This design was run with a modified .lib file in place of the original IHP SG13G2 PDK's. Gate delays, capacitances and power were changed (see the excerpt below), so these are not the results of the original IHP SG13G2. The PDK's .lef, .gds and wire RC files are unchanged.

### config.mk
export PLATFORM = ihp-sg13g2
export DESIGN_NAME = pwm_ramp_controller
export DESIGN_NICKNAME = d
export VERILOG_FILES = /design/src/rtl/pwm_ramp_controller.sv
export SDC_FILE = /design/constraint.sdc
export NUM_CORES = 1
export LEC_CHECK = 0
export ABC_AREA = 1
export BUFFER_PORTS_ARGS = -buffer_cell sg13g2_buf_2
export CORE_ASPECT_RATIO = 1.1
export CORE_MARGIN = 20
export CORE_UTILIZATION = 60
export CTS_CLUSTER_DIAMETER = 100
export DETAILED_ROUTE_END_ITERATION = 8
export LIB_FILES = /design/modified/sg13g2_stdcell_typ_1p20V_25C.lib
export PLACE_DENSITY = 0.79
export SETUP_SLACK_MARGIN = 0.1
export SLEW_MARGIN = 20
export SYNTH_ARGS = -nofsm -noshare
export SYNTH_HDL_FRONTEND = slang
export SYNTH_SLANG_ARGS = --single-unit
### constraint.sdc
create_clock -name clk -period 2.3 [get_ports clk]
set_input_delay 0.23 -clock clk [delete_from_list [all_inputs] [get_ports clk]]
set_output_delay 0.23 -clock clk [all_outputs]
set_load 0.02 [all_outputs]
### src/rtl/pwm_ramp_controller.sv
// pwm_ramp_controller: toggle-handshaked command decode, slew-limited duty ramp, PWM generation and status echo
module pwm_ramp_controller #(
  parameter int RAMP_DIV = 1,
  parameter int CNT_W = 8
) (
  input  logic             clk,
  input  logic             reset_n,
  input  logic [31:0]      pwm_ctrl,
  output logic [7:0]       pwm_status,
  output logic             pwm_out,
  output logic [CNT_W-1:0] duty_cur
);
  typedef enum logic [1:0] {IDLE, RAMP, RUN, STOP} state_t;
  localparam logic [7:0] DIV_LAST = 8'(RAMP_DIV - 1);
  state_t state, state_nxt;
  logic last_toggle, cmd_det, tick, wrap, step_evt, running, unused_ctrl;
  logic [7:0] presc, presc_act, presc_cnt, div_cnt;
  logic [CNT_W-1:0] target, step, pwm_cnt, goal, duty_step, duty_nxt;
  logic [CNT_W:0] up, dn;
  assign unused_ctrl = ^pwm_ctrl[30:25];
  assign tick = presc_cnt == presc_act;
  assign wrap = tick && &pwm_cnt;
  assign step_evt = wrap && div_cnt == DIV_LAST;
  assign running = state != IDLE;
  // 9-bit sums clamp at the goal so the duty never overshoots or wraps
  always_comb begin
    goal = state == STOP ? '0 : target;
    up = {1'b0, duty_cur} + {1'b0, step};
    dn = {1'b0, duty_cur} - {1'b0, step};
    duty_step = step == '0 ? goal
              : duty_cur < goal ? (up > {1'b0, goal} ? goal : up[CNT_W-1:0])
              : (dn[CNT_W] || dn[CNT_W-1:0] < goal ? goal : dn[CNT_W-1:0]);
    duty_nxt = step_evt && running ? duty_step : duty_cur;
  end
  // a command decides against the duty that this edge will leave in place
  always_comb begin
    state_nxt = state;
    if (cmd_det)
      state_nxt = pwm_ctrl[24] ? (pwm_ctrl[CNT_W-1:0] == duty_nxt ? RUN : RAMP)
                               : (state == IDLE ? IDLE : STOP);
    else if (state == RAMP && step_evt && duty_nxt == target)
      state_nxt = RUN;
    else if (state == STOP && step_evt && duty_nxt == '0)
      state_nxt = IDLE;
  end
  always_ff @(posedge clk or negedge reset_n) begin
    if (!reset_n) begin
      state <= IDLE;
      last_toggle <= 1'b0;
      cmd_det <= 1'b0;
      target <= '0;
      presc <= '0;
      step <= '0;
      presc_act <= '0;
      presc_cnt <= '0;
      div_cnt <= '0;
      pwm_cnt <= '0;
      duty_cur <= '0;
      pwm_out <= 1'b0;
      pwm_status <= '0;
    end else begin
      state <= state_nxt;
      cmd_det <= (pwm_ctrl[31] != last_toggle) && !cmd_det;
      if (cmd_det) begin
        last_toggle <= pwm_ctrl[31];
        target <= pwm_ctrl[CNT_W-1:0];
        presc <= pwm_ctrl[15:8];
        step <= pwm_ctrl[23:16];
      end
      presc_cnt <= tick ? '0 : presc_cnt + 1'b1;
      if (tick) pwm_cnt <= pwm_cnt + 1'b1;
      if (wrap) begin
        presc_act <= presc;
        div_cnt <= step_evt ? '0 : div_cnt + 1'b1;
      end
      duty_cur <= duty_nxt;
      pwm_out <= running && pwm_cnt < duty_cur;
      pwm_status <= {duty_cur[CNT_W-1:CNT_W-4], cmd_det ? pwm_ctrl[31] : pwm_status[3],
                     running && duty_cur == target, running, state == RAMP || state == STOP};
    end
  end
endmodule

### ihp-sg13g2_excerpts/config.mk
# From ihp-sg13g2/config.mk (excerpt)
# A value set with ?= is a default, which the design's own settings replace.
export DONT_USE_CELLS += \
sg13g2_lgcp_1 \
sg13g2_sighold \
sg13g2_slgcp_1 \
sg13g2_dfrbp_2
export CORE_MARGIN ?= 17.5
export PLACE_DENSITY ?= 0.65
export MIN_ROUTING_LAYER    ?= Metal2
export MAX_ROUTING_LAYER    ?= Metal5
### ihp-sg13g2_excerpts/tech.lef
# From ihp-sg13g2/lef/sg13g2_tech.lef (excerpt)
LAYER Metal1
  TYPE ROUTING ;
  DIRECTION HORIZONTAL ;
  PITCH 0.42 ;
  WIDTH 0.16 ;
END Metal1
LAYER Metal2
  TYPE ROUTING ;
  DIRECTION VERTICAL ;
  PITCH 0.48 ;
  WIDTH 0.20 ;
END Metal2
LAYER Metal3
  TYPE ROUTING ;
  DIRECTION HORIZONTAL ;
  PITCH 0.42 ;
  WIDTH 0.20 ;
END Metal3
LAYER Metal4
  TYPE ROUTING ;
  DIRECTION VERTICAL ;
  PITCH 0.48 ;
  WIDTH 0.20 ;
END Metal4
LAYER Metal5
  TYPE ROUTING ;
  DIRECTION HORIZONTAL ;
  PITCH 0.42 ;
  WIDTH 0.20 ;
END Metal5
# From ihp-sg13g2/lef/sg13g2_stdcell.lef (excerpt)
SITE CoreSite
  CLASS CORE ;
  SIZE 0.48 BY 3.78 ;
END CoreSite
### ihp-sg13g2_excerpts/setRC.tcl
# From ihp-sg13g2/setRC.tcl (excerpt)
# Resistance in kohm and capacitance in pF, per um of wire. Final timing uses extracted values instead.
set_layer_rc -layer Metal2 -resistance 2.53519E-03 -capacitance 1.69121E-04
set_layer_rc -layer Metal3 -resistance 1.54329E-03 -capacitance 1.82832E-04
set_layer_rc -layer Metal4 -resistance 6.31424E-04 -capacitance 1.66454E-04
set_layer_rc -layer Metal5 -resistance 6.84051E-04 -capacitance 8.57431E-05
set_wire_rc -signal -resistance 2.07259E-03 -capacitance 1.73072E-04
set_wire_rc -clock -resistance 2.48603E-03 -capacitance 1.44812E-04
### ihp-sg13g2_excerpts/modified/cells.lib
/* modified .lib: these are not the original PDK's values */
/* Excerpt of the modified library that the flow read. Cells: for some kinds of gate, the type with
   the most instances after synthesis of run 1. It also covers part of the worst setup path after
   synthesis of run 1. Some of that path's arcs have their delay table, with only the index points
   near the path's slews and loads. The other tables are samples, cut to their first index points.
   Other cells, attributes and tables are omitted. */
/* /design/modified/sg13g2_stdcell_typ_1p20V_25C.lib (modified) */
library (sg13g2_stdcell_typ_1p20V_25C) {
  delay_model : table_lookup;
  capacitive_load_unit (1,pf);
  leakage_power_unit : "1pW";
  time_unit : "1ns";
  voltage_unit : "1V";
  input_threshold_pct_fall : 50;
  input_threshold_pct_rise : 50;
  nom_voltage : 1.2;
  output_threshold_pct_fall : 50;
  output_threshold_pct_rise : 50;
  slew_lower_threshold_pct_fall : 20;
  slew_lower_threshold_pct_rise : 20;
  slew_upper_threshold_pct_fall : 80;
  slew_upper_threshold_pct_rise : 80;
  power_lut_template (POWER_7x7ds1) {
    variable_1 : input_transition_time;
    variable_2 : total_output_net_capacitance;
  }
  lu_table_template (TIMING_DELAY_7x7ds1) {
    variable_1 : input_net_transition;
    variable_2 : total_output_net_capacitance;
  }
  power_lut_template (passive_POWER_7x1ds1) {
    variable_1 : input_transition_time;
  }
  cell (sg13g2_a21oi_1) {
    area : 9.072;
    cell_leakage_power : 155.689;
    pin (Y) {
      direction : "output";
      function : "!((A1*A2)+B1)";
      timing () {
        related_pin : "A1";
        timing_sense : negative_unate;
        timing_type : combinational;
        cell_rise (TIMING_DELAY_7x7ds1) {
          index_1 ("0.0186, 0.0966, 0.174");
          index_2 ("0.001, 0.0234, 0.039");
          values ( \
            "0.0548849, 0.209083, 0.314421", \
            "0.0849979, 0.24706, 0.352894", \
            "0.101482, 0.278989, 0.38617" \
          );
        }
      }
    }
    pin (A1) {
      direction : "input";
      capacitance : 0.00334545;
      rise_capacitance : 0.00331437;
      fall_capacitance : 0.00337653;
    }
    pin (A2) {
      direction : "input";
      capacitance : 0.00338493;
      rise_capacitance : 0.00343636;
      fall_capacitance : 0.00333351;
    }
    pin (B1) {
      direction : "input";
      capacitance : 0.0031949;
      rise_capacitance : 0.00327317;
      fall_capacitance : 0.00311665;
    }
  }
  cell (sg13g2_and2_1) {
    area : 9.072;
    cell_leakage_power : 138.986;
    pin (X) {
      direction : "output";
      function : "(A*B)";
      timing () {
        related_pin : "A";
        timing_sense : positive_unate;
        timing_type : combinational;
        cell_rise (TIMING_DELAY_7x7ds1) {
          index_1 ("0.0186, 0.0966, 0.174");
          index_2 ("0.001, 0.0234");
          values ( \
            "0.0775681, 0.158046", \
            "0.11523, 0.196847", \
            "0.139945, 0.222528" \
          );
        }
      }
    }
    pin (A) {
      direction : "input";
      capacitance : 0.00277139;
      rise_capacitance : 0.00277336;
      fall_capacitance : 0.00276941;
    }
    pin (B) {
      direction : "input";
      capacitance : 0.00276437;
      rise_capacitance : 0.00282256;
      fall_capacitance : 0.00270619;
    }
  }
  cell (sg13g2_buf_1) {
    area : 7.2576;
    cell_leakage_power : 151.134;
    pin (X) {
      direction : "output";
      function : "A";
    }
    pin (A) {
      direction : "input";
      capacitance : 0.00201442;
      rise_capacitance : 0.00204053;
      fall_capacitance : 0.0019883;
    }
  }
  cell (sg13g2_buf_16) {
    area : 45.36;
    pin (X) {
      direction : "output";
      function : "A";
      timing () {
        related_pin : "A";
        timing_sense : positive_unate;
        timing_type : combinational;
        cell_rise (TIMING_DELAY_7x7ds1) {
          index_1 ("0.0966, 0.174, 0.3294");
          index_2 ("0.001, 0.3744");
          values ( \
            "0.084249, 0.151898", \
            "0.106223, 0.175687", \
            "0.138179, 0.211474" \
          );
        }
      }
    }
    pin (A) {
      direction : "input";
      capacitance : 0.0151744;
      rise_capacitance : 0.0154289;
      fall_capacitance : 0.01492;
    }
  }
  cell (sg13g2_dfrbpq_1) {
    area : 48.9888;
    cell_leakage_power : 387.992;
    pin (Q) {
      direction : "output";
      function : "IQ";
      timing () {
        related_pin : "CLK";
        timing_sense : non_unate;
        timing_type : rising_edge;
        cell_rise (TIMING_DELAY_7x7ds1) {
          index_1 ("0.0186, 0.0966");
          index_2 ("0.001, 0.0234, 0.039, 0.0648");
          values ( \
            "0.212584, 0.301316, 0.360226, 0.457969", \
            "0.263681, 0.353195, 0.412262, 0.509519" \
          );
        }
      }
    }
    pin (CLK) {
      direction : "input";
      capacitance : 0.0026035;
      rise_capacitance : 0.00279119;
      fall_capacitance : 0.00238453;
      internal_power () {
        rise_power (passive_POWER_7x1ds1) {
          index_1 ("0.0186, 0.0966, 0.174");
          values ( \
            "0.0125934, 0.012153, 0.0121831" \
          );
        }
      }
    }
    pin (D) {
      direction : "input";
      capacitance : 0.00133444;
      rise_capacitance : 0.00132496;
      fall_capacitance : 0.00134394;
    }
    pin (RESET_B) {
      direction : "input";
      capacitance : 0.00478146;
      rise_capacitance : 0.00479079;
      fall_capacitance : 0.00477368;
    }
    ff (IQ,IQN) {
      clear : "RESET_B'";
      clocked_on : "CLK";
      next_state : "D";
    }
  }
  cell (sg13g2_inv_1) {
    area : 5.4432;
    cell_leakage_power : 48.5125;
    pin (Y) {
      direction : "output";
      function : "!(A)";
      timing () {
        related_pin : "A";
        timing_sense : negative_unate;
        timing_type : combinational;
        cell_rise (TIMING_DELAY_7x7ds1) {
          index_1 ("0.0186, 0.0966, 0.174");
          index_2 ("0.001, 0.0234, 0.039");
          values ( \
            "0.0230325, 0.0950845, 0.143513", \
            "0.0446134, 0.142664, 0.193023", \
            "0.0553944, 0.180354, 0.236585" \
          );
        }
      }
      internal_power () {
        related_pin : "A";
        rise_power (POWER_7x7ds1) {
          index_1 ("0.0186, 0.0966, 0.174");
          index_2 ("0.001, 0.0234, 0.039");
          values ( \
            "0.00141208, 0.00181585, 0.0018103", \
            "0.00141167, 0.00159109, 0.00166238", \
            "0.0015823, 0.00153929, 0.00158236" \
          );
        }
      }
    }
    pin (A) {
      direction : "input";
      capacitance : 0.00335492;
      rise_capacitance : 0.00341546;
      fall_capacitance : 0.00329438;
    }
  }
  cell (sg13g2_nand2_1) {
    area : 7.2576;
    cell_leakage_power : 61.7467;
    pin (Y) {
      direction : "output";
      function : "!(A*B)";
      internal_power () {
        related_pin : "B";
        rise_power (POWER_7x7ds1) {
          index_1 ("0.0186, 0.0966, 0.174");
          index_2 ("0.001, 0.0234, 0.039");
          values ( \
            "0.00289641, 0.00311548, 0.00307883", \
            "0.00266989, 0.00291335, 0.00292106", \
            "0.00284264, 0.00282178, 0.00287688" \
          );
        }
      }
    }
    pin (A) {
      direction : "input";
      capacitance : 0.00251076;
      rise_capacitance : 0.00254705;
      fall_capacitance : 0.00247447;
    }
    pin (B) {
      direction : "input";
      capacitance : 0.00259096;
      rise_capacitance : 0.00269355;
      fall_capacitance : 0.00248837;
    }
  }
  cell (sg13g2_nand2_2) {
    area : 10.8864;
    pin (Y) {
      direction : "output";
      function : "!(A*B)";
      timing () {
        related_pin : "A";
        timing_sense : negative_unate;
        timing_type : combinational;
        cell_fall (TIMING_DELAY_7x7ds1) {
          index_1 ("0.0186, 0.0966, 0.174");
          index_2 ("0.001, 0.0468, 0.078");
          values ( \
            "0.0249831, 0.115638, 0.175486", \
            "0.0437978, 0.152897, 0.213472", \
            "0.0544135, 0.185259, 0.24955" \
          );
        }
      }
    }
    pin (A) {
      direction : "input";
      capacitance : 0.00486471;
      rise_capacitance : 0.00494527;
      fall_capacitance : 0.00478416;
    }
    pin (B) {
      direction : "input";
      capacitance : 0.00497042;
      rise_capacitance : 0.00517851;
      fall_capacitance : 0.00476234;
    }
  }
  cell (sg13g2_nor2_2) {
    area : 10.8864;
    pin (Y) {
      direction : "output";
      function : "!(A+B)";
      timing () {
        related_pin : "A";
        timing_sense : negative_unate;
        timing_type : combinational;
        cell_rise (TIMING_DELAY_7x7ds1) {
          index_1 ("0.0186, 0.0966");
          index_2 ("0.001, 0.0234, 0.039");
          values ( \
            "0.0559403, 0.150808, 0.215215", \
            "0.0890739, 0.194395, 0.259932" \
          );
        }
      }
    }
    pin (A) {
      direction : "input";
      capacitance : 0.00708005;
      rise_capacitance : 0.00702427;
      fall_capacitance : 0.00713583;
    }
    pin (B) {
      direction : "input";
      capacitance : 0.00683727;
      rise_capacitance : 0.00701637;
      fall_capacitance : 0.00665816;
    }
  }
  cell (sg13g2_nor4_1) {
    area : 10.8864;
    cell_leakage_power : 121.709;
    pin (Y) {
      direction : "output";
      function : "!(A+B+C+D)";
    }
    pin (A) {
      direction : "input";
      capacitance : 0.00364383;
      rise_capacitance : 0.00360193;
      fall_capacitance : 0.00368573;
    }
    pin (B) {
      direction : "input";
      capacitance : 0.00366366;
      rise_capacitance : 0.00365252;
      fall_capacitance : 0.00367479;
    }
    pin (C) {
      direction : "input";
      capacitance : 0.00362624;
      rise_capacitance : 0.00364313;
      fall_capacitance : 0.00360935;
    }
    pin (D) {
      direction : "input";
      capacitance : 0.00345576;
      rise_capacitance : 0.00356784;
      fall_capacitance : 0.00334369;
    }
  }
  cell (sg13g2_o21ai_1) {
    area : 9.072;
    cell_leakage_power : 146.902;
    pin (Y) {
      direction : "output";
      function : "!((A1+A2)*B1)";
      timing () {
        related_pin : "A1";
        timing_sense : negative_unate;
        timing_type : combinational;
        cell_rise (TIMING_DELAY_7x7ds1) {
          index_1 ("0.0186, 0.0966, 0.174");
          index_2 ("0.001, 0.0234, 0.039");
          values ( \
            "0.0848887, 0.284006, 0.42035", \
            "0.121092, 0.325161, 0.461863", \
            "0.144633, 0.360382, 0.497585" \
          );
        }
      }
    }
    pin (A1) {
      direction : "input";
      capacitance : 0.00316926;
      rise_capacitance : 0.00325633;
      fall_capacitance : 0.00308218;
    }
    pin (A2) {
      direction : "input";
      capacitance : 0.00314016;
      rise_capacitance : 0.00331589;
      fall_capacitance : 0.00296444;
    }
    pin (B1) {
      direction : "input";
      capacitance : 0.00301705;
      rise_capacitance : 0.00310164;
      fall_capacitance : 0.00293246;
    }
  }
  cell (sg13g2_xnor2_1) {
    area : 14.5152;
    cell_leakage_power : 241.511;
    pin (Y) {
      direction : "output";
      function : "!(A^B)";
      timing () {
        related_pin : "A";
        timing_sense : non_unate;
        timing_type : combinational;
        cell_rise (TIMING_DELAY_7x7ds1) {
          index_1 ("0.0186, 0.0966, 0.174");
          index_2 ("0.001, 0.0234");
          values ( \
            "0.0592917, 0.203192", \
            "0.0893122, 0.238255", \
            "0.107961, 0.26854" \
          );
        }
      }
    }
    pin (A) {
      direction : "input";
      capacitance : 0.00601532;
      rise_capacitance : 0.00605083;
      fall_capacitance : 0.0059798;
    }
    pin (B) {
      direction : "input";
      capacitance : 0.00544449;
      rise_capacitance : 0.00546728;
      fall_capacitance : 0.0054217;
    }
  }
}
Results with the modified .lib:
After elaboration in Yosys (flattened, before gate mapping)
Index checks and enable logic that the tools add are counted.
{"block": "classes", "n_lt_le_gt_ge": 4, "bitwise_logic": 0, "n_div": 0, "mux": 14, "eq_ne": 7, "addsub": 5, "n_mul": 0, "reduce_logical": 20, "n_shift": 0}
{"op": "8-bit 2-to-1 mux", "n": 8}
{"op": "8-bit == test", "n": 4}
{"op": "8-bit by 1-bit adder with 8-bit output (second input constant)", "n": 3}
{"op": "8-bit zero test", "n": 3}
{"op": "8-bit less-than comparator", "n": 3}
{"op": "2-bit 2-to-1 mux", "n": 6}
{"op": "1-bit logical AND", "n": 10}
{"op": "8-bit by 8-bit adder with 9-bit output", "n": 1}
{"op": "9-bit by 8-bit greater-than comparator with 1-bit output", "n": 1}
{"op": "8-bit by 8-bit subtractor with 9-bit output", "n": 1}
{"op": "8-bit AND reduction", "n": 1}
{"op": "3-bit nonzero test", "n": 1}
{"op": "2-bit by 1-bit == test with 1-bit output (second input constant)", "n": 1}
{"op": "2-bit == test (second input constant)", "n": 1}
{"op": "2-bit zero test", "n": 1}
{"op": "1-bit logical OR", "n": 2}
{"op": "2-bit nonzero test", "n": 1}
{"op": "1-bit zero test", "n": 1}
{"op": "1-bit inequality test", "n": 1}
{"block": "word_totals", "rom_bits": 0, "input_bits": 34, "reg_bits": 76, "memories": 0, "output_inout_bits": 17, "mem_bits_rw": 0, "latchBits": 0}

Longest topological paths before layout
Gate-level depths: netlist of run 1.
{"block": "logic_depth", "depth_word": 13, "ltp_mapped": 34, "mapped_depth_nobuf": 33}

Least setup slack after synthesis of run 1
OpenSTA, ideal clock, no wires.
{"block": "synth_path", "path_kind": "register to register", "from": "register duty_cur[1]", "to": "register state[1]", "t_arrival_ns": 1.958, "setup_slack_ns": 0.183, "path_stages_with_launch": 32, "path_buffers": 1, "path_cell_list": "dfrbpq_1 -> buf_16 -> inv_4 -> nand2_2 -> nand2_2 -> nand2_2 -> nand3_1 -> nand3_1 -> nand2_2 -> nand2_2 -> nand2_2 -> nand2_2 -> nand2_2 -> nand2_2 -> nand3_1 -> nand2_1 -> nand3_1 -> inv_4 -> nand2_2 -> nand2_1 -> nand4_1 -> nand2_2 -> nand2_2 -> nand2_2 -> nand3_1 -> inv_1 -> nand2_2 -> nor2_2 -> nand2_2 -> nand2_2 -> nand2_2 -> nand2_2"}
{"block": "synth_via", "elab_chain_cells": 11, "elab_cells_between_ends": 21, "classes_between": "add/sub (2); order compare (3); eq/ne (2); mux (9); reduce/logical (5)"}
{"item": "start, declared", "line": "11", "source": "output logic [CNT_W-1:0] duty_cur"}
{"item": "start signal, assigned", "line": "76", "source": "duty_cur <= duty_nxt;"}
{"item": "8-bit by 8-bit subtractor with 9-bit output", "line": "29", "source": "dn = {1'b0, duty_cur} - {1'b0, step};"}
{"item": "8-bit less-than comparator", "line": "32", "source": ": (dn[CNT_W] || dn[CNT_W-1:0] < goal ? goal : dn[CNT_W-1:0]);"}
{"item": "1-bit logical OR", "line": "32"}
{"item": "8-bit 2-to-1 mux", "line": "32"}
{"item": "8-bit 2-to-1 mux (*)", "line": "31", "source": ": duty_cur < goal ? (up > {1'b0, goal} ? goal : up[CNT_W-1:0])"}
{"item": "8-bit 2-to-1 mux (*)", "line": "30", "source": "duty_step = step == '0 ? goal"}
{"item": "8-bit 2-to-1 mux (*)", "line": "33", "source": "duty_nxt = step_evt && running ? duty_step : duty_cur;"}
{"item": "named net duty_nxt[7]", "line": "18", "source": "logic [CNT_W-1:0] target, step, pwm_cnt, goal, duty_step, duty_nxt;"}
{"item": "8-bit == test (on tied branches)", "line": "39, 41"}
{"item": "2-bit 2-to-1 mux / 1-bit logical AND (equally long branches)", "line": "39, 41"}
{"item": "2-bit 2-to-1 mux (on tied branches)", "line": "39, 41"}
{"item": "2-bit 2-to-1 mux", "line": "38", "source": "if (cmd_det)"}
{"item": "end signal, assigned", "line": "62", "source": "state <= state_nxt;"}
{"item": "end, declared", "line": "15", "source": "state_t state, state_nxt;"}
Mark *: on every way through the listed nets, which the timed path passes. The rest lies on a longest branch.
A chain may end at the register's enable or synchronous reset.

Final worst setup path of run 1
{"block": "layout_path", "from": "register duty_cur[1]", "to": "register state[1]"}
{"block": "layout_via", "elab_chain_cells": 11, "elab_cells_between_ends": 21, "classes_between": "add/sub (2); order compare (3); eq/ne (2); mux (9); reduce/logical (5)"}
{"item": "8-bit by 8-bit subtractor with 9-bit output", "line": "29"}
{"item": "8-bit less-than comparator", "line": "32"}
{"item": "1-bit logical OR", "line": "32"}
{"item": "8-bit 2-to-1 mux", "line": "32"}
{"item": "8-bit 2-to-1 mux", "line": "31"}
{"item": "8-bit 2-to-1 mux", "line": "30"}
{"item": "8-bit 2-to-1 mux (*)", "line": "33"}
{"item": "8-bit == test (on tied branches)", "line": "39, 41"}
{"item": "2-bit 2-to-1 mux / 1-bit logical AND (equally long branches)", "line": "39, 41"}
{"item": "2-bit 2-to-1 mux (on tied branches)", "line": "39, 41"}
{"item": "2-bit 2-to-1 mux", "line": "38"}
Every way passes the cells marked *; elsewhere a longest branch is shown, timed or not.

Cells and area after synthesis of run 1, for the excerpt's cell types
{"cell_type": "nand2_1", "n": 226, "area_um2": 1640.2}
{"cell_type": "inv_1", "n": 88, "area_um2": 479.0}
{"cell_type": "dfrbpq_1", "n": 76, "area_um2": 3723.1}
{"cell_type": "nand2_2", "n": 59, "area_um2": 642.3}
{"cell_type": "o21ai_1", "n": 42, "area_um2": 381.0}
{"cell_type": "xnor2_1", "n": 15, "area_um2": 217.7}
{"cell_type": "buf_1", "n": 10, "area_um2": 72.6}
{"cell_type": "a21oi_1", "n": 8, "area_um2": 72.6}
{"cell_type": "nor4_1", "n": 7, "area_um2": 76.2}
{"cell_type": "and2_1", "n": 5, "area_um2": 45.4}
{"cell_type": "nor2_2", "n": 2, "area_um2": 21.8}
{"cell_type": "buf_16", "n": 1, "area_um2": 45.4}
{"cell_type": "other types (15)", "n": 181, "area_um2": 1847.1}
{"cell_type": "all cells", "n": 720, "area_um2": 9264.3}

Cell delays on the worst setup path before layout of run 1
OpenSTA, ideal clock, no wires.
{"block": "synth_launch", "path_kind": "register to register", "launch_clk_at_ns": 0.0000}
{"cell_type": "dfrbpq_1", "arc": "CLK->Q", "edges": "rise->rise", "in_slew_ns": 0.0000, "load_pF": 0.0354, "cell_delay_ns": 0.3343}
{"cell_type": "buf_16", "arc": "A->X", "edges": "rise->rise", "in_slew_ns": 0.2058, "load_pF": 0.0326, "cell_delay_ns": 0.1187}
{"cell_type": "inv_4", "arc": "A->Y", "edges": "rise->fall", "in_slew_ns": 0.0279, "load_pF": 0.0073, "cell_delay_ns": 0.0248}
{"cell_type": "nand2_2", "arc": "A->Y", "edges": "fall->rise", "in_slew_ns": 0.0153, "load_pF": 0.0106, "cell_delay_ns": 0.0300}
{"cell_type": "nand2_2", "arc": "B->Y", "edges": "rise->fall", "in_slew_ns": 0.0420, "load_pF": 0.0073, "cell_delay_ns": 0.0495}
{"cell_type": "nand2_2", "arc": "A->Y", "edges": "fall->rise", "in_slew_ns": 0.0343, "load_pF": 0.0127, "cell_delay_ns": 0.0381}
{"cell_type": "nand3_1", "arc": "A->Y", "edges": "rise->fall", "in_slew_ns": 0.0365, "load_pF": 0.0050, "cell_delay_ns": 0.0668}
{"cell_type": "nand3_1", "arc": "A->Y", "edges": "fall->rise", "in_slew_ns": 0.0617, "load_pF": 0.0129, "cell_delay_ns": 0.0704}
{"cell_type": "nand2_2", "arc": "A->Y", "edges": "rise->fall", "in_slew_ns": 0.0692, "load_pF": 0.0048, "cell_delay_ns": 0.0457}
{"cell_type": "nand2_2", "arc": "A->Y", "edges": "fall->rise", "in_slew_ns": 0.0327, "load_pF": 0.0126, "cell_delay_ns": 0.0375}
{"cell_type": "nand2_2", "arc": "A->Y", "edges": "rise->fall", "in_slew_ns": 0.0386, "load_pF": 0.0048, "cell_delay_ns": 0.0377}
{"cell_type": "nand2_2", "arc": "A->Y", "edges": "fall->rise", "in_slew_ns": 0.0277, "load_pF": 0.0126, "cell_delay_ns": 0.0360}
{"cell_type": "(+8 left out)"}
{"cell_type": "nand4_1", "arc": "A->Y", "edges": "rise->fall", "in_slew_ns": 0.0274, "load_pF": 0.0048, "cell_delay_ns": 0.0814}
{"cell_type": "nand2_2", "arc": "A->Y", "edges": "fall->rise", "in_slew_ns": 0.0825, "load_pF": 0.0100, "cell_delay_ns": 0.0473}
{"cell_type": "nand2_2", "arc": "A->Y", "edges": "rise->fall", "in_slew_ns": 0.0382, "load_pF": 0.0123, "cell_delay_ns": 0.0533}
{"cell_type": "nand2_2", "arc": "A->Y", "edges": "fall->rise", "in_slew_ns": 0.0464, "load_pF": 0.0025, "cell_delay_ns": 0.0266}
{"cell_type": "nand3_1", "arc": "A->Y", "edges": "rise->fall", "in_slew_ns": 0.0235, "load_pF": 0.0033, "cell_delay_ns": 0.0536}
{"cell_type": "inv_1", "arc": "A->Y", "edges": "fall->rise", "in_slew_ns": 0.0484, "load_pF": 0.0050, "cell_delay_ns": 0.0457}
{"cell_type": "nand2_2", "arc": "A->Y", "edges": "rise->fall", "in_slew_ns": 0.0382, "load_pF": 0.0071, "cell_delay_ns": 0.0425}
{"cell_type": "nor2_2", "arc": "A->Y", "edges": "fall->rise", "in_slew_ns": 0.0335, "load_pF": 0.0052, "cell_delay_ns": 0.0803}
{"cell_type": "nand2_2", "arc": "B->Y", "edges": "rise->fall", "in_slew_ns": 0.0595, "load_pF": 0.0097, "cell_delay_ns": 0.0597}
{"cell_type": "nand2_2", "arc": "A->Y", "edges": "fall->rise", "in_slew_ns": 0.0436, "load_pF": 0.0052, "cell_delay_ns": 0.0298}
{"cell_type": "nand2_2", "arc": "B->Y", "edges": "rise->fall", "in_slew_ns": 0.0268, "load_pF": 0.0048, "cell_delay_ns": 0.0399}
{"cell_type": "nand2_2", "arc": "B->Y", "edges": "fall->rise", "in_slew_ns": 0.0275, "load_pF": 0.0013, "cell_delay_ns": 0.0251}
{"block": "synth_capture", "t_arrival_ns": 1.9577, "required_time_ns": 2.1408, "setup_slack_ns": 0.1831}

Results with the modified .lib:
==> metrics.csv, run 1 <==
stage,metric,value,unit
outcome,status,"finished, violations left",
outcome,failing checks,"fanout limit, setup timing",
yosys,most frequent cell after synthesis,nand2_1,
worst_setup_path,max incr delay on CP,0.30,ns
floorplanning,die height,170,um
clock_tree,clock transition at the registers of the reported paths,0.03,ns
route,WL Metal4,1310,um
floorplanning,Die Span X,158,um
yosys,Post-Syn Instances,720,
route,Initial DRC Count,292,
grt,total gr overflow,0,
placed_design,Post-DP HPWL,14900,um
timing,shortest period the worst path allows,2.30,ns
yosys,largest area contributor in the netlist,dfrbpq_1,
route,Metal2 wire length,10400,um
grt,first-pass GRT wire length,30400,um
finish,Diodes inserted,0,
route,Routed WL,19200,um
route,post-DR wirelength/cell,22.1,um
timing,Rel. slew slack,88.0,%
finish,share of cells above drive strength 1,19.4,%
clock_tree,CTS root buf,buf_4,
floorplanning,die area,0.0270,mm2
route,DR vias/cell,5.91,
clock_tree,TritonCTS buffer count,17,
clock_tree,Longest Clk Path Bufs,2,
route,via count,5133,
finish,synthesis-to-finish area growth,15.4,%
timing,Tcrit/Tclk final,100,%
floorplanning,row count,33,
pwr,leak pwr,283,nW
worst_setup_path,CP arrival,2.42,ns
timing,Max Clock Freq,0.434,GHz
timing,setup TNS,-0.00466,ns
finish,Nets,901,
floorplanning,# Taps,0,
yosys,synthesized area per cell,12.9,um2
yosys,most frequent cells after synthesis,"226 x nand2_1, 106 x nand3_1, 88 x inv_1, 76 x dfrbpq_1, 59 x nand2_2",
worst_setup_path,largest fanout on the critical path,5,
timing,Slew @ Worst Pin,0.301,ns
job,Max Cap Viol,0,
yosys,"Distinct cells, synth",27,
timing,final setup fails,1,
grt,vias in the first global route,4969,
floorplanning,core area,0.0147,mm2
finish,final core utilization,72.6,%
grt,initial antenna violation count,0,
yosys,synth top area cells,"dfrbpq_1 40%, nand2_1 18%, nand3_1 10%",
route,drt drc,0,
placed_design,Placer Congestion,0.506,
grt,Total GRT Usage,9.62,%
floorplanning,initial core utilization,62.9,%
timing,Worst Skew,0.00662,ns
yosys,Synth Flop Type,dfrbpq_1,
clock_tree,Sink Count,76,
placed_design,PortBufs,44,
finish,final-layout fill cell count,743,
yosys,Post-Syn Nets,754,
worst_hold_path,Min-Delay Path Class,input port to flip-flop,
pwr,Worst VDD drop,9.06,mV
worst_setup_path,Crit-path slowest cell,dfrbpq_2,
grt,pin count of the biggest net entering global routing,17,
timing,max-fanout violation count,1,
yosys,post-synth top area share,40.2,%
clock_tree,worst-skew pair later-pin latency,0.28,ns
worst_setup_path,most frequent CP cell,nand2_2,
yosys,Yosys warnings,1,
worst_setup_path,CP required,2.42,ns
timing,unrepaired setup endpoints after global routing,true,
timing,Max Slew Vio Count,0,
timing,final setup margin,-0.00466,ns
timing,final hold violation count,0,
yosys,"FF+latch count, synth",76,
pwr,Power Dens Cells,530,mW/mm2
clock_tree,htree depth,4,
floorplanning,I/O pins,51,
route,DR pass1 iterations,5,
yosys,"Cell Area, Synth",0.00926,mm2
route,"antenna viol nets, final",0,
worst_setup_path,startpoint types,flip-flop,
worst_setup_path,Setup crit end kind,flip-flop,
route,wire length on Metal3,7490,um
worst_setup_path,Crit Path Class,flip-flop to flip-flop,
clock_tree,TritonCTS clock tree,built,
yosys,"Seq/Total Area, Yosys",40.2,%
## repair_timing
| item | CTS | global route |
|---|---|---|
| gates cloned | 0 | 0 |
| hold buffers | 0 | 0 |
| setup endpoints to repair | 2 | 2 |
| setup buffers | 18 | 7 |
| gates resized for setup | 18 | 9 |
| pin swaps | 17 | 17 |
## worst paths after layout
kind / startpoint / endpoint / slack [ns] / cells after the start
worst max-delay path: duty_cur[1] / state[1] / -0.005 / 34
worst min-delay path: pwm_ctrl[21] / step[5] / 0.12 / 3
worst max register to register: duty_cur[1] / state[1] / -0.005 / 34
worst min register to register: state[0] / pwm_status[0] / 0.39 / 1
max in group asynchronous: reset_n / step[3] / 1.43 / 4
min in group asynchronous: reset_n / target[2] / 0.18 / 1
## power by group
group	switching [mW]	total, mW	internal [mW]
Sequential	0.123	2.56	2.44
Clock	0.331	0.918	0.587
Combinational	1.15	2.18	1.04
## through the flow
step / area (um2) / total power, mW / worst slack [ns] / hold WS [ns] / std cells
floorplan: 9260 / 4.08 / 0.183 / 0.308 / 720
global placement: 9960 / 4.47 / 0.0606 / 0.362 / 823
detailed placement: 9960 / 4.55 / -0.0264 / 0.371 / 823
CTS: 10600 / 5.57 / 0.0891 / 0.109 / 862
global route: 10700 / 5.97 / -0.209 / 0.0925 / 869
finish: 10700 / 5.66 / -0.00466 / 0.124 / 869
## flip-flops by register name, indices dropped and copies added, names as in the netlist, 8 cells and up
name        count
target          8
presc_act       8
pwm_status      8
duty_cur        8
div_cnt         8
pwm_cnt         8
presc           8
step            8
presc_cnt       8
## cells in the final DEF, fill, tap and decap left out, types with 3 or more instances in the layout
master | netlist | final
nand2_1 | 226 | 217
nand3_1 | 106 | 106
buf_1 | 10 | 94
inv_1 | 88 | 86
dfrbpq_1 | 76 | 70
nand2_2 | 59 | 68
buf_2 | 0 | 53
o21ai_1 | 42 | 42
buf_8 | 7 | 21
nand2b_1 | 18 | 18
xnor2_1 | 15 | 15
xor2_1 | 9 | 9
inv_2 | 7 | 9
nand4_1 | 8 | 8
a21oi_1 | 8 | 8
nor4_1 | 7 | 7
nand3b_1 | 7 | 7
dfrbpq_2 | 0 | 6
nor2_1 | 7 | 5
and2_1 | 5 | 5
nor2_2 | 2 | 4
inv_4 | 3 | 3
buf_4 | 4 | 3
## metal layers
metal / track usage, % / vias up / share of wire (%)
Metal5: 0 / - / 0.14
Metal4: 0.707 / 4 / 6.8
Metal3: 13.3 / 221 / 39
Metal2: 26.4 / 2280 / 54
Metal1: - / 2628 / -
## critical path, delay by kind of cell, from the launching register on
kind	cells	cell delay [ns]
AND/OR/NAND/NOR	28	1.46
buffers and inverters	6	0.38
flip-flops	1	0.30
## cell type report
| type | count | area (um2) | share of cell area, % |
|---|---|---|---|
| Timing Repair Buffer | 150 | 1270 | 11.9 |
| Sequential cell | 76 | 3730 | 34.9 |
| Clock buffer | 21 | 428 | 4.01 |
| Inverter | 98 | 566 | 5.30 |
| Multi-Input combinational cell | 524 | 4680 | 43.8 |
## logic make-up (layout without fill, tap and decap cells)
kind of cell           count (synthesis)  after routing  share of synthesized area, %
AO/OA/AOI/OAI                         51             51                          5.03
flip-flops                            76             76                          40.2
buffers and inverters                120            269                          9.75
AND/OR/NAND/NOR                      449            449                          41.3
XOR/XNOR                              24             24                          3.76
(Power assumes the default switching activity.)
==> run 2: changes to the inputs <==
--- a/config.mk
+++ b/config.mk
@@ -7,9 +7,11 @@
 export LEC_CHECK = 0
 export ABC_AREA = 1
 export BUFFER_PORTS_ARGS = -buffer_cell sg13g2_buf_2
+export CELL_PAD_IN_SITES_DETAIL_PLACEMENT = 1
+export CELL_PAD_IN_SITES_GLOBAL_PLACEMENT = 1
 export CORE_ASPECT_RATIO = 1.1
 export CORE_MARGIN = 20
-export CORE_UTILIZATION = 60
+export CORE_UTILIZATION = 46
 export CTS_CLUSTER_DIAMETER = 100
 export DETAILED_ROUTE_END_ITERATION = 8
 export LIB_FILES = /design/modified/sg13g2_stdcell_typ_1p20V_25C.lib
Results with the modified .lib:
==> run 2 against run 1 <==
The flow still finishes with violations (fanout limit, setup timing). Sequential share of layout area fell by 2.4 points. Global-route usage fell by 0.22 points. Sequential power about the same. Critical path type unchanged. Largest cell class unchanged. Highest routed layer unchanged.
==> metrics.csv, run 2 (synthesis gave the netlist of run 1 again) <==
stage,metric,value,unit,change
timing,setup TNS,-0.172,ns,-0.167 ns
worst_setup_path,Crit-path slowest cell,dfrbpq_2,,
timing,Max Clock Freq,0.416,GHz,-4.1%
floorplanning,initial core utilization,47.8,%,-15 points
clock_tree,CTS root buf,buf_8,,
floorplanning,# Taps,0,,unchanged
route,DR pass1 iterations,5,,unchanged
worst_setup_path,most frequent CP cell,nand2_2,,
route,Routed WL,23200,um,+21%
clock_tree,TritonCTS clock tree,built,,
finish,synthesis-to-finish area growth,23.8,%,
placed_design,placed cell areas,0.0103,mm2,+3.0%
finish,final core utilization,59.2,%,-13 points
finish,Nets,943,,+4.7%
outcome,status,"finished, violations left",,
clock_tree,worst-skew pair later-pin latency,0.25,ns,-0.03 ns
clock_tree,htree depth,4,,unchanged
finish,"commonest non-fill, non-tap cell in the layout",nand2_1,,
worst_setup_path,max incr delay on CP,0.28,ns,-0.02 ns
clock_tree,Longest Clk Path Bufs,2,,unchanged
timing,Rel. slew slack,87.7,%,-0.27 points
worst_setup_path,crit-path leading delay family,simple AND/OR/NAND/NOR gates,,
finish,Diodes inserted,0,,unchanged
timing,Slew @ Worst Pin,0.308,ns,+0.00676 ns
timing,final setup margin,-0.102,ns,-0.0978 ns
clock_tree,clock transition at the registers of the reported paths,0.02,ns,about the same
worst_hold_path,Min-Delay Path Class,input port to flip-flop,,
worst_setup_path,CP arrival,2.49,ns,+0.07 ns
placed_design,Placer Congestion,0.481,,-4.9%
worst_setup_path,Crit Path Class,flip-flop to flip-flop,,
grt,initial antenna violation count,0,,unchanged
placed_design,worst slack at placement,-0.112,ns,-0.0851 ns
route,Initial DRC Count,378,,+29%
timing,Max Slew Vio Count,0,,unchanged
grt,pin count of the biggest net entering global routing,17,,unchanged
grt,Total GRT Usage,9.41,%,-0.22 points
pwr,Worst VDD drop,26.7,mV,+190%
timing,shortest period the worst path allows,2.40,ns,+0.0978 ns
route,post-DR wirelength/cell,25.5,um,+15%
placed_design,Post-DP HPWL,17700,um,+19%
grt,first-pass GRT wire length,36200,um,+19%
timing,final setup fails,2,,+1
worst_setup_path,largest fanout on the critical path,5,,unchanged
outcome,failing checks,"fanout limit, setup timing",,
timing,worst hold slack,0.163,ns,+0.0382 ns
floorplanning,Die Span X,175,um,+11%
worst_setup_path,CP required,2.38,ns,-0.04 ns
worst_setup_path,CP bufs+invs,7,,+1
finish,final instance area,0.0115,mm2,+7.3%
timing,Tcrit/Tclk final,104,%,+4.3 points
worst_setup_path,startpoint types,flip-flop,,
timing,max-fanout violation count,1,,unchanged
clock_tree,TritonCTS buffer count,17,,unchanged
grt,total gr overflow,0,,unchanged
timing,Worst Skew,0.00220,ns,-0.00441 ns
route,drt drc,0,,unchanged
placed_design,PortBufs,44,,unchanged
floorplanning,die height,189,um,+11%
timing,unrepaired setup endpoints after global routing,true,,
pwr,leak pwr,419,nW,+48%
route,"antenna viol nets, final",0,,unchanged
worst_setup_path,Setup crit end kind,flip-flop,,
finish,share of cells above drive strength 1,21.5,%,+2.1 points
route,via count,5440,,+6.0%
job,Max Cap Viol,0,,unchanged
finish,most frequent cells in the layout,"201 x nand2_1, 127 x buf_1, 106 x nand3_1",,
route,DR vias/cell,5.97,,+1.1%
floorplanning,I/O pins,51,,unchanged
clock_tree,Sink Count,76,,unchanged
floorplanning,die area,0.0331,mm2,+23%
finish,final-layout fill cell count,1418,,+91%
timing,final hold violation count,0,,unchanged
grt,vias in the first global route,5523,,+11%
pwr,Power Dens Cells,572,mW/mm2,+7.9%
floorplanning,row count,38,,+15%
floorplanning,core area,0.0194,mm2,+32%
-- run 2: cell count changes in the layout (fill, tap and decap cells not counted), moves of 2 or more --
cell and delta:
buf_1 +33, buf_16 +16, buf_2 +8, buf_4 -2, buf_8 -13, inv_1 +2
inv_2 -2, nand2_1 -16, nand2_2 +16, nor2_1 -3, nor2_2 +3
-- run 2: repair_timing --
| item | in CTS | in global routing |
|---|---|---|
| setup buffers | 20 | 12 |
| setup endpoints to repair | 2 | 4 |
| hold buffers | 0 | 0 |
| resized for setup | 33 | 16 |
| pin swaps | 17 | 25 |
-- run 2: final timing paths --
path | from | end | slack (ns) | depth (start not counted)
max | step[1] | state[1] | -0.10 | 31
min | pwm_ctrl[8] | presc[0] | 0.16 | 3
max reg2reg | step[1] | state[1] | -0.10 | 31
min reg2reg | duty_cur[6] | pwm_status[6] | 0.37 | 0
max in group asynchronous | reset_n | pwm_status[2] | 1.33 | 4
min in group asynchronous | reset_n | presc[3] | 0.24 | 1
-- run 2: area by class of cell --
cell class	count	area [um2]	share of cell area, %
clock buffer	21	786	6.85
inverter	98	562	4.91
multi-input combinational	524	4760	41.6
sequential	76	3730	32.6
timing repair buffer	192	1620	14.1
-- run 2: per-stage QoR --
step	power (mW)	std cells
floorplan	4.08	720
global placement	4.65	858
detailed placement	4.77	858
CTS	6.48	899
global route	6.91	911
finish	6.56	911
-- run 2: metal layers --
layer,GRT usage (%),part of all wire (%),up-vias,wire [um]
Metal2,27.4,60,2514,13900
Metal3,11.9,35,191,8040
Metal5,0,0.42,-,97
Metal4,0.149,5.3,12,1220
Metal1,-,-,2723,-
-- run 2: where the power goes --
group          internal (mW)  total, mW  switching (mW)
clock                   1.13       1.56           0.426
combinational           1.15       2.43            1.28
sequential              2.44       2.57           0.130
total                   4.72       6.56            1.84
-- run 2: worst min-delay path, stage by stage --
cell and delay [ns]:
buf_2 0.05, nand2_1 0.03, o21ai_1 0.05
==> run 3: changes to the inputs <==
--- a/config.mk
+++ b/config.mk
@@ -11,11 +11,12 @@
 export CELL_PAD_IN_SITES_GLOBAL_PLACEMENT = 1
 export CORE_ASPECT_RATIO = 1.1
 export CORE_MARGIN = 20
-export CORE_UTILIZATION = 46
+export CORE_UTILIZATION = 42
 export CTS_CLUSTER_DIAMETER = 100
 export DETAILED_ROUTE_END_ITERATION = 8
 export LIB_FILES = /design/modified/sg13g2_stdcell_typ_1p20V_25C.lib
-export PLACE_DENSITY = 0.79
+export MAX_ROUTING_LAYER = Metal4
+export PLACE_DENSITY = 0.75
 export SETUP_SLACK_MARGIN = 0.1
 export SLEW_MARGIN = 20
 export SYNTH_ARGS = -nofsm -noshare
==> constraint.sdc (replaced) <==
create_clock -name clk -period 2.2 [get_ports clk]
set_input_delay 0.22 -clock clk [delete_from_list [all_inputs] [get_ports clk]]
set_output_delay 0.22 -clock clk [all_outputs]
set_load 0.02 [all_outputs]
Results with the modified .lib:
==> run 3 against run 2 <==
The flow still finishes with violations (fanout limit, setup timing). Sequential power up 4%. Routed wire length up 0.43%. Register-to-register slack lost 0.09 ns.
==> metrics.csv, run 3 (synthesis gave the netlist of run 1 again) <==
stage,metric,value,unit,change
outcome,status,"finished, violations left",,
outcome,failing checks,"fanout limit, setup timing",,
job,Max Cap Viol,0,,unchanged
route,DR pass1 iterations,4,,-1
pwr,Seq pwr share,38.8,%,-0.4 points
pwr,Sw Share,28.1,%,about the same
route,DR vias/cell,5.62,,-5.8%
worst_setup_path,Crit-path slowest cell,dfrbpq_2,,
grt,Total GRT Usage,12.1,%,+2.7 points
floorplanning,die area,0.0356,mm2,+7.4%
pwr,P_sw,1.93,mW,+5.0%
finish,Diodes inserted,0,,unchanged
timing,final hold violation count,0,,unchanged
finish,"commonest non-fill, non-tap cell in the layout",nand2_1,,
worst_setup_path,largest fanout on the critical path,5,,unchanged
worst_hold_path,Min-Delay Path Class,input port to flip-flop,,
floorplanning,row count,40,,+5.3%
timing,final setup margin,-0.193,ns,-0.0910 ns
route,Initial DRC Count,257,,-32%
route,via count,5403,,-0.68%
worst_setup_path,CP arrival,2.49,ns,about the same
route,drt drc,0,,unchanged
timing,Max Slew Vio Count,0,,unchanged
floorplanning,initial core utilization,43.4,%,-4.4 points
clock_tree,TritonCTS buffer count,17,,unchanged
floorplanning,Die Span X,182,um,+3.6%
finish,final-layout fill cell count,1595,,+12%
placed_design,PortBufs,44,,unchanged
route,post-DR wirelength/cell,24.3,um,-4.8%
worst_setup_path,Setup crit end kind,flip-flop,,
clock_tree,CTS root buf,buf_8,,
timing,Worst Skew,0.00742,ns,+0.00522 ns
timing,shortest period the worst path allows,2.39,ns,-0.00900 ns
timing,unrepaired setup endpoints after global routing,true,,
pwr,Gate power share,36.4,%,-0.7 points
pwr,leak pwr,507,nW,+21%
floorplanning,die height,196,um,+3.7%
worst_setup_path,most frequent CP cell,buf_1,,
grt,vias in the first global route,5422,,-1.8%
finish,most frequent cells in the layout,"206 x nand2_1, 178 x buf_1, 106 x nand3_1",,
finish,share of cells above drive strength 1,19.7,%,-1.8 points
worst_setup_path,max incr delay on CP,0.28,ns,about the same
clock_tree,Sink Count,76,,unchanged
timing,final setup fails,3,,+1
floorplanning,I/O pins,51,,unchanged
timing,Rel. slew slack,87.8,%,+0.12 points
grt,first-pass GRT wire length,35800,um,-1.0%
finish,Nets,982,,+4.1%
timing,Max Clock Freq,0.418,GHz,+0.38%
route,Routed WL,23300,um,+0.43%
clock_tree,TritonCTS clock tree,built,,
timing,Slew @ Worst Pin,0.305,ns,-0.00298 ns
clock_tree,worst-skew pair later-pin latency,0.25,ns,about the same
grt,total gr overflow,0,,unchanged
worst_setup_path,startpoint types,flip-flop,,
pwr,Worst VDD drop,21.0,mV,-21%
pwr,Power Dens Cells,586,mW/mm2,+2.4%
timing,Tcrit/Tclk final,109,%,+4.3 points
worst_setup_path,CP required,2.29,ns,-0.09 ns
pwr,Pint,4.95,mW,+4.9%
floorplanning,core area,0.0213,mm2,+10%
timing,max-fanout violation count,1,,unchanged
clock_tree,Longest Clk Path Bufs,2,,unchanged
timing,setup TNS,-0.526,ns,-0.354 ns
grt,pin count of the biggest net entering global routing,17,,unchanged
clock_tree,htree depth,4,,unchanged
placed_design,Placer Congestion,0.618,,+29%
clock_tree,clock transition at the registers of the reported paths,0.02,ns,about the same
floorplanning,# Taps,0,,unchanged
placed_design,Post-DP HPWL,17500,um,-0.93%
pwr,clock share of power,24.8,%,+1.0 points
finish,synthesis-to-finish area growth,26.8,%,
route,"antenna viol nets, final",0,,unchanged
worst_setup_path,Crit Path Class,flip-flop to flip-flop,,
timing,worst hold slack,0.144,ns,-0.0190 ns
grt,initial antenna violation count,0,,unchanged
clock_tree,Post-CTS Hold Buffers,0,,unchanged
==> run 3: cell count changes in the layout (fill, tap and decap cells not counted), moves of 3 or more <==
cell	before	now
buf_1	127	178
buf_4	1	4
buf_8	8	2
nand2_1	201	206
nand2_2	84	79
==> run 3: area by class of cell <==
class | instances | area, um2 | share of cell area, %
multi-input combinational | 524 | 4750 | 40.5
sequential | 76 | 3730 | 31.8
timing repair buffer | 231 | 1830 | 15.6
clock buffer | 32 | 865 | 7.37
inverter | 98 | 564 | 4.81
==> run 3: power by group through the flow <==
stage          Clock (mW)  Sequential (mW)  Combinational [mW]
2_1_floorplan           0             2.66                1.61
3_5_place_dp            0             2.68                2.26
6_report             1.71             2.67                2.50
3_3_place_gp            0             2.67                2.17
4_1_cts              1.73             2.67                2.38
5_1_grt              1.79             2.69                2.76
==> run 3: path summary, 6_finish.rpt <==
path                            depth (start not counted)          end  slack [ns]         start
worst max-delay path                                   28  duty_cur[0]       -0.19   duty_cur[1]
worst min-delay path                                    3     presc[3]        0.14  pwm_ctrl[11]
worst max register to register                         28  duty_cur[0]       -0.19   duty_cur[1]
worst min register to register                          1   div_cnt[7]        0.39    div_cnt[7]
max in group asynchronous                               4      step[5]        1.33       reset_n
min in group asynchronous                               1     presc[4]        0.22       reset_n
==> run 3: what timing repair did <==
| action | in CTS | in global routing |
|---|---|---|
| setup buffers | 35 | 14 |
| setup endpoints to repair | 2 | 10 |
| pin swaps | 28 | 13 |
| gates resized for setup | 30 | 14 |
==> run 3: stage by stage <==
stage / util, % / area [um2] / power, mW / setup WS (ns) / instances
after floorplan: - / 9270 / 4.27 / 0.113 / 720
after global placement: 48.5 / 10400 / 4.84 / -0.0567 / 880
after detailed placement: 48.5 / 10400 / 4.94 / -0.180 / 880
after CTS: 54.3 / 11600 / 6.78 / -0.0952 / 947
after global routing: 55.0 / 11700 / 7.24 / -0.385 / 961
final: 55.0 / 11700 / 6.88 / -0.193 / 961
==> run 3: per-layer routing <==
layer,vias up,global-route usage [%],wire (um)
Metal1,2810,-,-
Metal2,2461,24.7,14100
Metal3,132,11.3,8380
Metal4,0,0.513,882
Metal5,-,-,0
==> run 3: critical path: cells and delay by family, from the launching register on <==
| kind | cells | cell delay [ns] |
|---|---|---|
| flip-flops | 1 | 0.28 |
| AO/OA/AOI/OAI | 2 | 0.31 |
| buffers and inverters | 15 | 1.06 |
| AND/OR/NAND/NOR | 11 | 0.60 |
